## config.mk

```make
export PLATFORM = ihp-sg13g2
export DESIGN_NAME = control_sequencer
export DESIGN_NICKNAME = d
export VERILOG_FILES = /design/src/rtl/control_sequencer.sv
export SDC_FILE = /design/constraint.sdc
export NUM_CORES = 1
export LEC_CHECK = 0
export BUFFER_PORTS_ARGS = -buffer_cell sg13g2_buf_2
export CORE_ASPECT_RATIO = 2
export CORE_MARGIN = 35
export CORE_UTILIZATION = 30
export CTS_CLUSTER_SIZE = 5
export DETAILED_ROUTE_END_ITERATION = 12
export GPL_ROUTABILITY_DRIVEN = 0
export HOLD_SLACK_MARGIN = 0.03
export PLACE_DENSITY = 0.64
export REMOVE_ABC_BUFFERS = 1
export SKIP_CTS_REPAIR_TIMING = 1
export SLEW_MARGIN = 30
export SYNTH_ARGS = -nofsm -noshare
export SYNTH_HDL_FRONTEND = slang
export SYNTH_SLANG_ARGS = --single-unit
```

## constraint.sdc

```tcl
create_clock -name clock -period 1.6 [get_ports clock]
set_input_delay 0.32 -clock clock [delete_from_list [all_inputs] [get_ports clock]]
set_output_delay 0.32 -clock clock [all_outputs]
set_load 0.005 [all_outputs]
```

## src/rtl/control_sequencer.sv

```systemverilog
// control_sequencer: FETCH/EXEC sequencer for the LEGv8 control path.
// Holds IR, step state and {V,C,Z,N}; gates decoder control words.
module control_sequencer #(
  parameter int MAX_STEPS = 4
) (
  input  logic        clock,
  input  logic        reset,
  input  logic        halt,
  input  logic [31:0] instr_in,
  input  logic        instr_valid,
  output logic        instr_req,
  output logic [31:0] ir,
  output logic [1:0]  state,
  output logic [3:0]  status,
  input  logic [30:0] dec_cw,
  input  logic [1:0]  dec_next_state,
  input  logic [3:0]  alu_status,
  input  logic        mem_ready,
  output logic [30:0] cw_out,
  output logic        instr_done,
  output logic        fault
);

  typedef enum logic {
    FETCH = 1'b0,
    EXEC  = 1'b1
  } fsm_t;

  localparam logic [1:0] LAST_STEP = 2'(MAX_STEPS - 1);

  fsm_t        fsm;
  fsm_t        fsm_d;
  logic [31:0] ir_d;
  logic [1:0]  state_d;
  logic [1:0]  step;
  logic [1:0]  step_d;
  logic [3:0]  status_d;
  logic        fault_d;
  logic        done_d;
  logic        mem_op;
  logic        step_ok;
  logic        last;

  assign mem_op    = dec_cw[7] | dec_cw[6];
  assign step_ok   = !mem_op || mem_ready;
  assign last      = (dec_next_state == 2'b00);
  assign instr_req = (fsm == FETCH) && !halt;

  // State register; synchronous reset overrides every field.
  always_ff @(posedge clock) begin
    if (reset) begin
      fsm        <= FETCH;
      ir         <= '0;
      state      <= 2'b00;
      status     <= 4'b0000;
      step       <= 2'b00;
      fault      <= 1'b0;
      instr_done <= 1'b0;
    end else begin
      fsm        <= fsm_d;
      ir         <= ir_d;
      state      <= state_d;
      status     <= status_d;
      step       <= step_d;
      fault      <= fault_d;
      instr_done <= done_d;
    end
  end

  // Next state, commit decisions and control-word gating.
  always_comb begin
    fsm_d    = fsm;
    ir_d     = ir;
    state_d  = state;
    status_d = status;
    step_d   = step;
    fault_d  = fault;
    done_d   = 1'b0;
    cw_out   = '0;
    unique case (fsm)
      FETCH: begin
        if (instr_valid && !halt) begin
          ir_d    = instr_in;
          state_d = 2'b00;
          step_d  = 2'b00;
          fsm_d   = EXEC;
        end
      end
      EXEC: begin
        cw_out = dec_cw;
        // Stalled steps keep the memory request but commit nothing.
        if (!step_ok) begin
          cw_out[8] = 1'b0;
          cw_out[0] = 1'b0;
        end
        if (!(step_ok && last)) begin
          cw_out[30:29] = 2'b00;
        end
        if (step_ok) begin
          if (dec_cw[0]) begin
            status_d = alu_status;
          end
          if (last) begin
            fsm_d   = FETCH;
            state_d = 2'b00;
            done_d  = 1'b1;
          end else if (step == LAST_STEP) begin
            fault_d = 1'b1;
            fsm_d   = FETCH;
            state_d = 2'b00;
          end else begin
            state_d = dec_next_state;
            step_d  = step + 2'd1;
          end
        end
      end
      default: begin
        fsm_d = FETCH;
      end
    endcase
  end

endmodule
```

Yosys cells after proc, flatten, opt, wreduce, memory -nomap -nowiden
Index checks and enable logic that the tools add are counted.
{"block": "totals", "inputBits": 74, "output_inout_bits": 72, "elab_cells": 49, "reg_bits": 43}
{"block": "classes", "muxes": 19, "reduce_logical": 13, "bitwise_logic": 4, "eq_ne": 5, "n_addsub": 1}
{"cell": "$mux W31", "n": 1}
{"cell": "$mux W2", "n": 8}
{"cell": "$pmux W2 S2", "n": 2}
{"cell": "$reduce_and A4 Y1", "n": 2}
{"cell": "$mux W1", "n": 7}
{"cell": "$ne A2 B1 Y1 const B", "n": 2}
{"cell": "$ne A2 B2 Y1 const B", "n": 2}
{"cell": "$reduce_and A2 Y1", "n": 2}
{"cell": "$logic_and A1 B1 Y1", "n": 3}
{"cell": "$not A1 Y1", "n": 3}
{"cell": "$reduce_and A3 Y1", "n": 1}
{"cell": "$reduce_or A3 Y1", "n": 1}
{"cell": "$add A2 B1 Y2 const B", "n": 1}
{"cell": "$eq A2 B2 Y1 const B", "n": 1}
{"cell": "$logic_not A1 Y1", "n": 2}
{"cell": "$logic_not A2 Y1", "n": 1}
{"cell": "$pmux W1 S2", "n": 1}
{"cell": "$logic_or A1 B1 Y1", "n": 1}
{"cell": "$or A1 B1 Y1", "n": 1}

Longest topological paths before layout
Gate-level depths: netlist of run 1.
{"block": "logic_depth", "ltp_word": 6, "ltp_mapped": 7, "depth_no_buf": 4}

Worst setup path after synthesis of run 1
OpenSTA, ideal clock, no wires.
{"block": "synth_timing", "kind": "input-to-output", "startpoint": "input port dec_cw[7]", "endpoint": "output port cw_out[29]", "path_slack_ns": 0.541, "cell_stages": 4, "required_ns": 1.280, "arrival_ns": 0.739, "path_buffers": 0, "path_cell_list": "nor2_2 o21ai_1 nor2b_1 and2_1"}
{"block": "synth_between", "elab_chain_len": 6}
{"item": "start: declaration", "line": "15", "rtl": "input logic [30:0] dec_cw,"}
{"item": "$or A1 B1 Y1", "line": "44", "rtl": "assign mem_op = dec_cw[7] | dec_cw[6];"}
{"item": "$logic_not A1 Y1", "line": "45", "rtl": "assign step_ok = !mem_op || mem_ready;"}
{"item": "$logic_or A1 B1 Y1", "line": "45"}
{"item": "$logic_and A1 B1 Y1", "line": "96", "rtl": "if (!(step_ok && last)) begin"}
{"item": "$mux W2", "line": "96"}
{"item": "$mux W31", "line": "80", "rtl": "unique case (fsm)"}
{"item": "end: declaration", "line": "19", "rtl": "output logic [30:0] cw_out,"}
No other way between the ends.

Worst setup path after layout of run 1
{"block": "layout_timing", "startpoint": "register fsm", "endpoint": "output port cw_out[9]"}
{"block": "layout_between", "elab_chain_len": 1}
{"item": "start: declaration", "line": "31", "rtl": "fsm_t fsm;"}
{"item": "start signal: assignment", "line": "60", "rtl": "fsm <= fsm_d;"}
{"item": "$mux W31", "line": "80"}
No other way between the ends.

==> results by group, run 1 <==
STA
  – Setup tns final: 0 ns
  – Final setup fails: 0
  – Fmax: 806 MHz
  – Final period utilization: 0.776
  – Final number of hold-violating endpoints: 0
  – Final slew viol count: 0
  – Least-Margin Pin Slew: slightly above 0.2 ns
  – Final clock skew: 0.00255 ns
  – Max-fanout violation count: 0
  – Fin worst setup slack: 0.359 ns
  – Tmin final: 1.24 ns
  – Slew HR: 0.919
  – RSZ-0062 raised after global routing: no

Outcome
  – Status: complete, no violations

Global route
  – Total GRT Usage: 0.0503
  – Antenna violations before repair: 0
  – First-pass GRT wire length: between 15,000 and 20,000 um
  – GRT overflow: 0
  – Vias in the first global route: 2,039
  – Largest net degree at the start of global routing: 9

Die
  – Width of the die: 150 um
  – Die area: 0.0347 mm2
  – Row count: 41
  – Initial core utilization: 0.312
  – I/O pins: 146
  – Die H: 231 um
  – Tapcells: 0
  – Core area: 0.0124 mm2

Pwr
  – NetSw: 415 uW
  – Sw frac: 0.168
  – VDD IR-drop max: 2.92 mV
  – Logic pwr share: 0.098
  – Internal power: around 2000 uW
  – Leak pwr: 0.449 uW
  – PwrDens: 437 mW/mm2
  – Clock network fraction of total power: 0.285
  – Sequential share of power: 0.617

Drt
  – DRT iter0 DRCs: 62
  – Post-Route WL: ~13,000 um
  – Via Count: between 2,000 and 2,500
  – Vias/cell: roughly 4.6
  – DRC errors left: 0
  – DRT Pass-1 Iters: 4
  – Post-route ant nets: 0
  – Wire per inst: 29.0 um

Finish
  – Layout cell share with drive strength beyond 1: 0.354
  – Commonest non-fill, non-tap cell in the layout: buf_2
  – Final net count: between 500 and 600
  – Most frequent cells in the layout: buf_2 (146), nand2_1 (66), dfrbpq_1 (43), tiehi (43), a21oi_1 (39)
  – Fill cells: 790
  – Post-route insts no fill: 446
  – Synth-to-Final Area Change: 45.9%
  – N_diodes: 0
  – Finished Core Util: 0.455

Critical path
  – Critical path capture point type: output pin
  – Crit path DAT: 0.92 ns
  – Crit Path Class: reg -> out
  – WP data required: ~1.3 ns
  – Critical Path Fanout Max: 7
  – Crit start category: flip-flop

Synth
  – Yosys warns: 1
  – Post-synth top area share: 0.544
  – Synth Instances: 233
  – Syn Std Cell Area: 0.00387 mm2
  – Synth area leader: dfrbpq_1
  – Avg Cell Area, Syn: 16.6 um2
  – Unique masters post-synth: 21
  – Synth Register Bits: 43
  – Ranking of synthesized cells by area: dfrbpq_1 (54%), nand2_1 (12%), a21oi_1 (9.1%)
  – Sequential area share after synthesis: 0.544

Clock tree
  – Worst-path clk slew: 0.03 ns
  – CTS tree: done
  – Skew-Pair Late Insertion Delay: 0.17 ns
  – Num Clock Sinks: 43
  – Clock H-tree levels: 3
  – CTS root buffer: buf_8
  – TritonCTS Buffers: 9
  – Max Buffers Root-to-Sink: 2

Placement
  – IO Port Bufs: between 100 and 150
  – Detailed Place HPWL: about 11,000 um
  – Post-Place Cells: 432
  – Post-Place Worst Slack: 0.349 ns

Worst hold path
  – Hold crit path type: reg -> reg

Flow run
  – Max Cap Viol: 0
==> final cells by class <==
class	count	area, um2	share of cell area
sequential	43	2110	0.373
clock buffer	9	212	0.0376
clock inverter	5	27.2	0.00482
timing repair buffer	173	1520	0.269
multi-input combinational	169	1450	0.256
inverter	4	21.8	0.00385
tie	43	312	0.0553
==> critical path: stages, from the launching register on <==
cell and delay, ns:
dfrbpq_1 0.26, buf_1 0.14, buf_1 0.15, and2_1 0.11, buf_2 0.08
==> flip-flops by register name, summed over array words and instances, names as in the netlist <==
| register | flops |
|---|---|
| state | 2 |
| instr_done | 1 |
| ir | 32 |
| fsm | 1 |
| step | 2 |
| fault | 1 |
| status | 4 |
==> final timing paths <==
path	start	end	slack, ns	depth (start not counted)
worst max-delay path	fsm	cw_out[9]	0.36	4
worst max register to register	fsm	step[1]	0.48	6
worst min register to register	fault	fault	0.29	2
worst min-delay path	fault	fault	0.29	2
==> cell families (layout without fill, tap and decap cells) <==
| logic type | Yosys count | after routing | share of synthesized area |
|---|---|---|---|
| flip-flops | 43 | 43 | 0.544 |
| AND/OR/NAND/NOR | 120 | 120 | 0.249 |
| buffers and inverters | 20 | 191 | 0.0801 |
| AO/OA/AOI/OAI | 45 | 45 | 0.106 |
| other | 1 | 43 | 0.00187 |
| multiplexers | 4 | 4 | 0.0187 |
==> metrics by stage <==
step / cell area [um2] / total power (uW) / hold WS (ns)
6_report: 5650 / 2470 / 0.289
5_1_grt: 5650 / 2560 / 0.292
4_1_cts: 5650 / 2500 / 0.291
3_5_place_dp: 5410 / 1780 / 0.282
3_3_place_gp: 5410 / 1780 / 0.279
2_1_floorplan: 3890 / 1610 / 0.268
==> Yosys cell counts, drive strengths merged <==
cell / instances
dfrbpq: 43
or2: 4
buf: 16
tiehi: 1
and2: 37
inv: 4
a22oi: 1
o21ai: 5
nand2: 66
nand3: 4
mux2: 4
nor2b: 1
nor2: 7
nor3: 1
a21oi: 39
==> metal layers <==
layer	track usage	routed length [um]
Metal5	0	0
Metal3	0.0837	6350
Metal2	0.120	6560
Metal4	0	5
==> power groups by stage <==
stage / Clock [uW] / Sequential [uW] / Combinational [uW]
2_1_floorplan: 0 / 1540 / 74.9
3_3_place_gp: 0 / 1530 / 242
3_5_place_dp: 0 / 1540 / 245
4_1_cts: 733 / 1520 / 246
5_1_grt: 768 / 1520 / 272
6_report: 703 / 1520 / 241
Power figures use the tool's default switching activity.
==> run 2: changes to the inputs <==
- clock period: 1.6 -> 1.2 ns (I/O delays scaled with it)
==> run 2 against run 1 <==
Compared with the run above:
- utilization rose by 0.28 points
- clock skew barely moved
- total power rose by 34%
- sequential cell count did not move
- wire length rose by 0.71%
- combinational power rose by 37%
- cell count did not move
- cell area rose by 0.61%
- critical path type unchanged
- highest routed layer unchanged
==> results by group, run 2 (same netlist as run 1, synthesis figures left out) <==
Drt
  – DRT iter0 DRCs: 80 (+29%)
  – Post-Route WL: 13,000 um (+0.71%)
  – Wire per inst: 29.2 um (+0.71%)
  – DRC errors left: 0 (unchanged)
  – DRT Pass-1 Iters: 4 (unchanged)
  – Post-route ant nets: 0 (unchanged)
  – Via Count: 2,045 (+0.098%)
  – Wl on Metal2: 6480 um (-1.2%)
  – WL Metal4: 175 um (+3400%)
  – Vias/cell: 4.59 (about the same)
  – DR WL Metal3: 6350 um (about the same)

Critical path
  – R2r setup slk: 0.22 ns (-0.26 ns)
  – Max stage delay on crit path: 0.22 ns (-0.04 ns)
  – Crit path max-delay family: buffers and inverters
  – Crit Path Class: reg -> out
  – Worst Reg-to-Reg Cells: 6 (unchanged)
  – Crit start category: flip-flop
  – WP data required: 0.96 ns (-0.32 ns)
  – Critical path capture point type: output pin
  – CP dominant cell by count: buf_2
  – End of the worst register-to-register path: ir[14]
  – Slowest CP cell: dfrbpq_2
  – Cell Chain, Critical Path: buf_2, buf_1, and2_1, buf_2
  – CP Depth: 4 (unchanged)
  – Crit path DAT: 0.86 ns (-0.06 ns)
  – Critical Path Fanout Max: 8 (+1)
  – Buf+Inv Stages, Crit Path: 3 (unchanged)
  – RR Startpoint: fsm

STA
  – Least-Margin Pin Slew: 0.168 ns (-0.0348 ns)
  – Slew HR: 0.933 (+0.0139)
  – Final slew viol count: 0 (unchanged)
  – WHS: 0.230 ns (-0.0582 ns)
  – Final clock skew: 0.00286 ns (+0.000314 ns)
  – Final setup fails: 0 (unchanged)
  – RSZ-0062 raised after global routing: no
  – Fmax: 912 MHz
  – Setup tns final: 0 ns (unchanged)
  – Final period utilization: 0.914
  – Max-fanout violation count: 0 (unchanged)
  – Final number of hold-violating endpoints: 0 (unchanged)
  – Tmin final: around 1.1 ns

Pwr
  – PwrDens: 581 mW/mm2 (+33%)
  – VDD IR-drop max: 5.30 mV (+82%)
  – Internal power: 2740 uW (+34%)
  – Clock network fraction of total power: 0.285 (about the same)
  – Sw frac: 0.170 (+0.00178)
  – Sequential share of power: 0.614 (-0.003)
  – NetSw: 562 uW (+35%)
  – Leak pwr: 0.451 uW (+0.37%)
  – Logic pwr share: 0.100 (+0.002)

Die
  – Initial core utilization: 0.312 (unchanged)
  – Tapcells: 0 (unchanged)
  – Width of the die: 150 um (unchanged)
  – Row count: 41 (unchanged)
  – Core area: 0.0124 mm2 (unchanged)
  – Die area: 0.0347 mm2 (unchanged)
  – I/O pins: 146 (unchanged)
  – Die H: 231 um (unchanged)

Flow run
  – Max Cap Viol: 0 (unchanged)

Placement
  – Post-Place Cells: 432 (unchanged)
  – Post-DP Area: 0.00544 mm2 (+0.50%)
  – IO Port Bufs: 145 (unchanged)
  – Detailed Place HPWL: 11,600 um (+0.84%)

Finish
  – Max reg flops: 32 (unchanged)
  – Commonest non-fill, non-tap cell in the layout: buf_2
  – Largest reg by FF count: ir
  – Final net count: 517 (unchanged)
  – N_diodes: 0 (unchanged)
  – Top Registers: ir x32, status x4
  – Layout cell share with drive strength beyond 1: 0.370 (+0.0157)
  – Most frequent cells in the layout: buf_2 (149), nand2_1 (66), tiehi (43), dfrbpq_1 (42), a21oi_1 (39)
  – Synth-to-Final Area Change: 46.8%
  – Post-route cell area: 0.00568 mm2 (+0.61%)
  – Post-route insts no fill: 446 (unchanged)
  – Finished Core Util: 0.457 (+0.00277)

Worst hold path
  – Hold endpoint: ir[11]
  – Hold path start: instr_in[11]
  – Hold depth: 3 (+1)
  – Hold crit path type: in -> reg

Global route
  – Largest net degree at the start of global routing: 9 (unchanged)
  – Total GRT Usage: 0.0497 (-0.000627)
  – Vias in the first global route: 2,004 (-1.7%)
  – GRT overflow: 0 (unchanged)
  – First-pass GRT wire length: 17,400 um (-1.5%)
  – Antenna violations before repair: 0 (unchanged)

Clock tree
  – TritonCTS Buffers: 9 (unchanged)
  – Max Buffers Root-to-Sink: 2 (unchanged)
  – CTS tree: done
  – Clock H-tree levels: 3 (unchanged)
  – Worst-path clk slew: 0.03 ns (about the same)
  – Skew-Pair Late Insertion Delay: 0.17 ns (about the same)
  – Num Clock Sinks: 43 (unchanged)
  – CTS root buffer: buf_8

Outcome
  – Status: complete, no violations
[run 2: power groups by stage]
stage                     combinational [uW]  sequential, uW  clock (uW)
final                                    331            2030         943
after global routing                     368            2030        1030
after CTS                                334            2030         976
after detailed placement                 333            2050           0
after global placement                   328            2050           0
after floorplan                         99.8            2050           0
[run 2: cell type report]
| type | instances | area [um2] |
|---|---|---|
| Fill cell | 768 | 6740 |
| Sequential cell | 43 | 2110 |
| Timing Repair Buffer | 173 | 1550 |
| Multi-Input combinational cell | 169 | 1450 |
| Tie cell | 43 | 312 |
| Clock buffer | 9 | 212 |
| Clock inverter | 5 | 27.2 |
| Inverter | 4 | 21.8 |
[run 2: per-layer routing]
metal   global-route usage  vias up  share of wire
Metal2               0.120      859           0.50
Metal5                   0        -              0
Metal3              0.0813       24           0.49
Metal1                   -     1162              -
Metal4                   0        0          0.013
[run 2: worst register-to-register path, delay by kind of cell, from the launching register on]
| family | cells | stage delay, ns |
|---|---|---|
| AND/OR/NAND/NOR | 3 | 0.32 |
| AO/OA/AOI/OAI | 1 | 0.08 |
| buffers and inverters | 2 | 0.26 |
| flip-flops | 1 | 0.21 |
[run 2: per-stage QoR]
step / setup slack (ns) / total power, uW
2_1_floorplan: -0.166 / 2150
3_3_place_gp: 0.121 / 2370
3_5_place_dp: 0.104 / 2380
4_1_cts: -0.0312 / 3340
5_1_grt: 0.00617 / 3430
6_report: 0.103 / 3300
[run 2: worst max-delay path by stage]
stage	start	endpoint
after floorplan	fsm	step[0]
after global placement	dec_cw[7]	cw_out[30]
after detailed placement	dec_next_state[0]	cw_out[30]
after CTS	fsm	cw_out[4]
after global routing	fsm	cw_out[11]
final	fsm	cw_out[4]
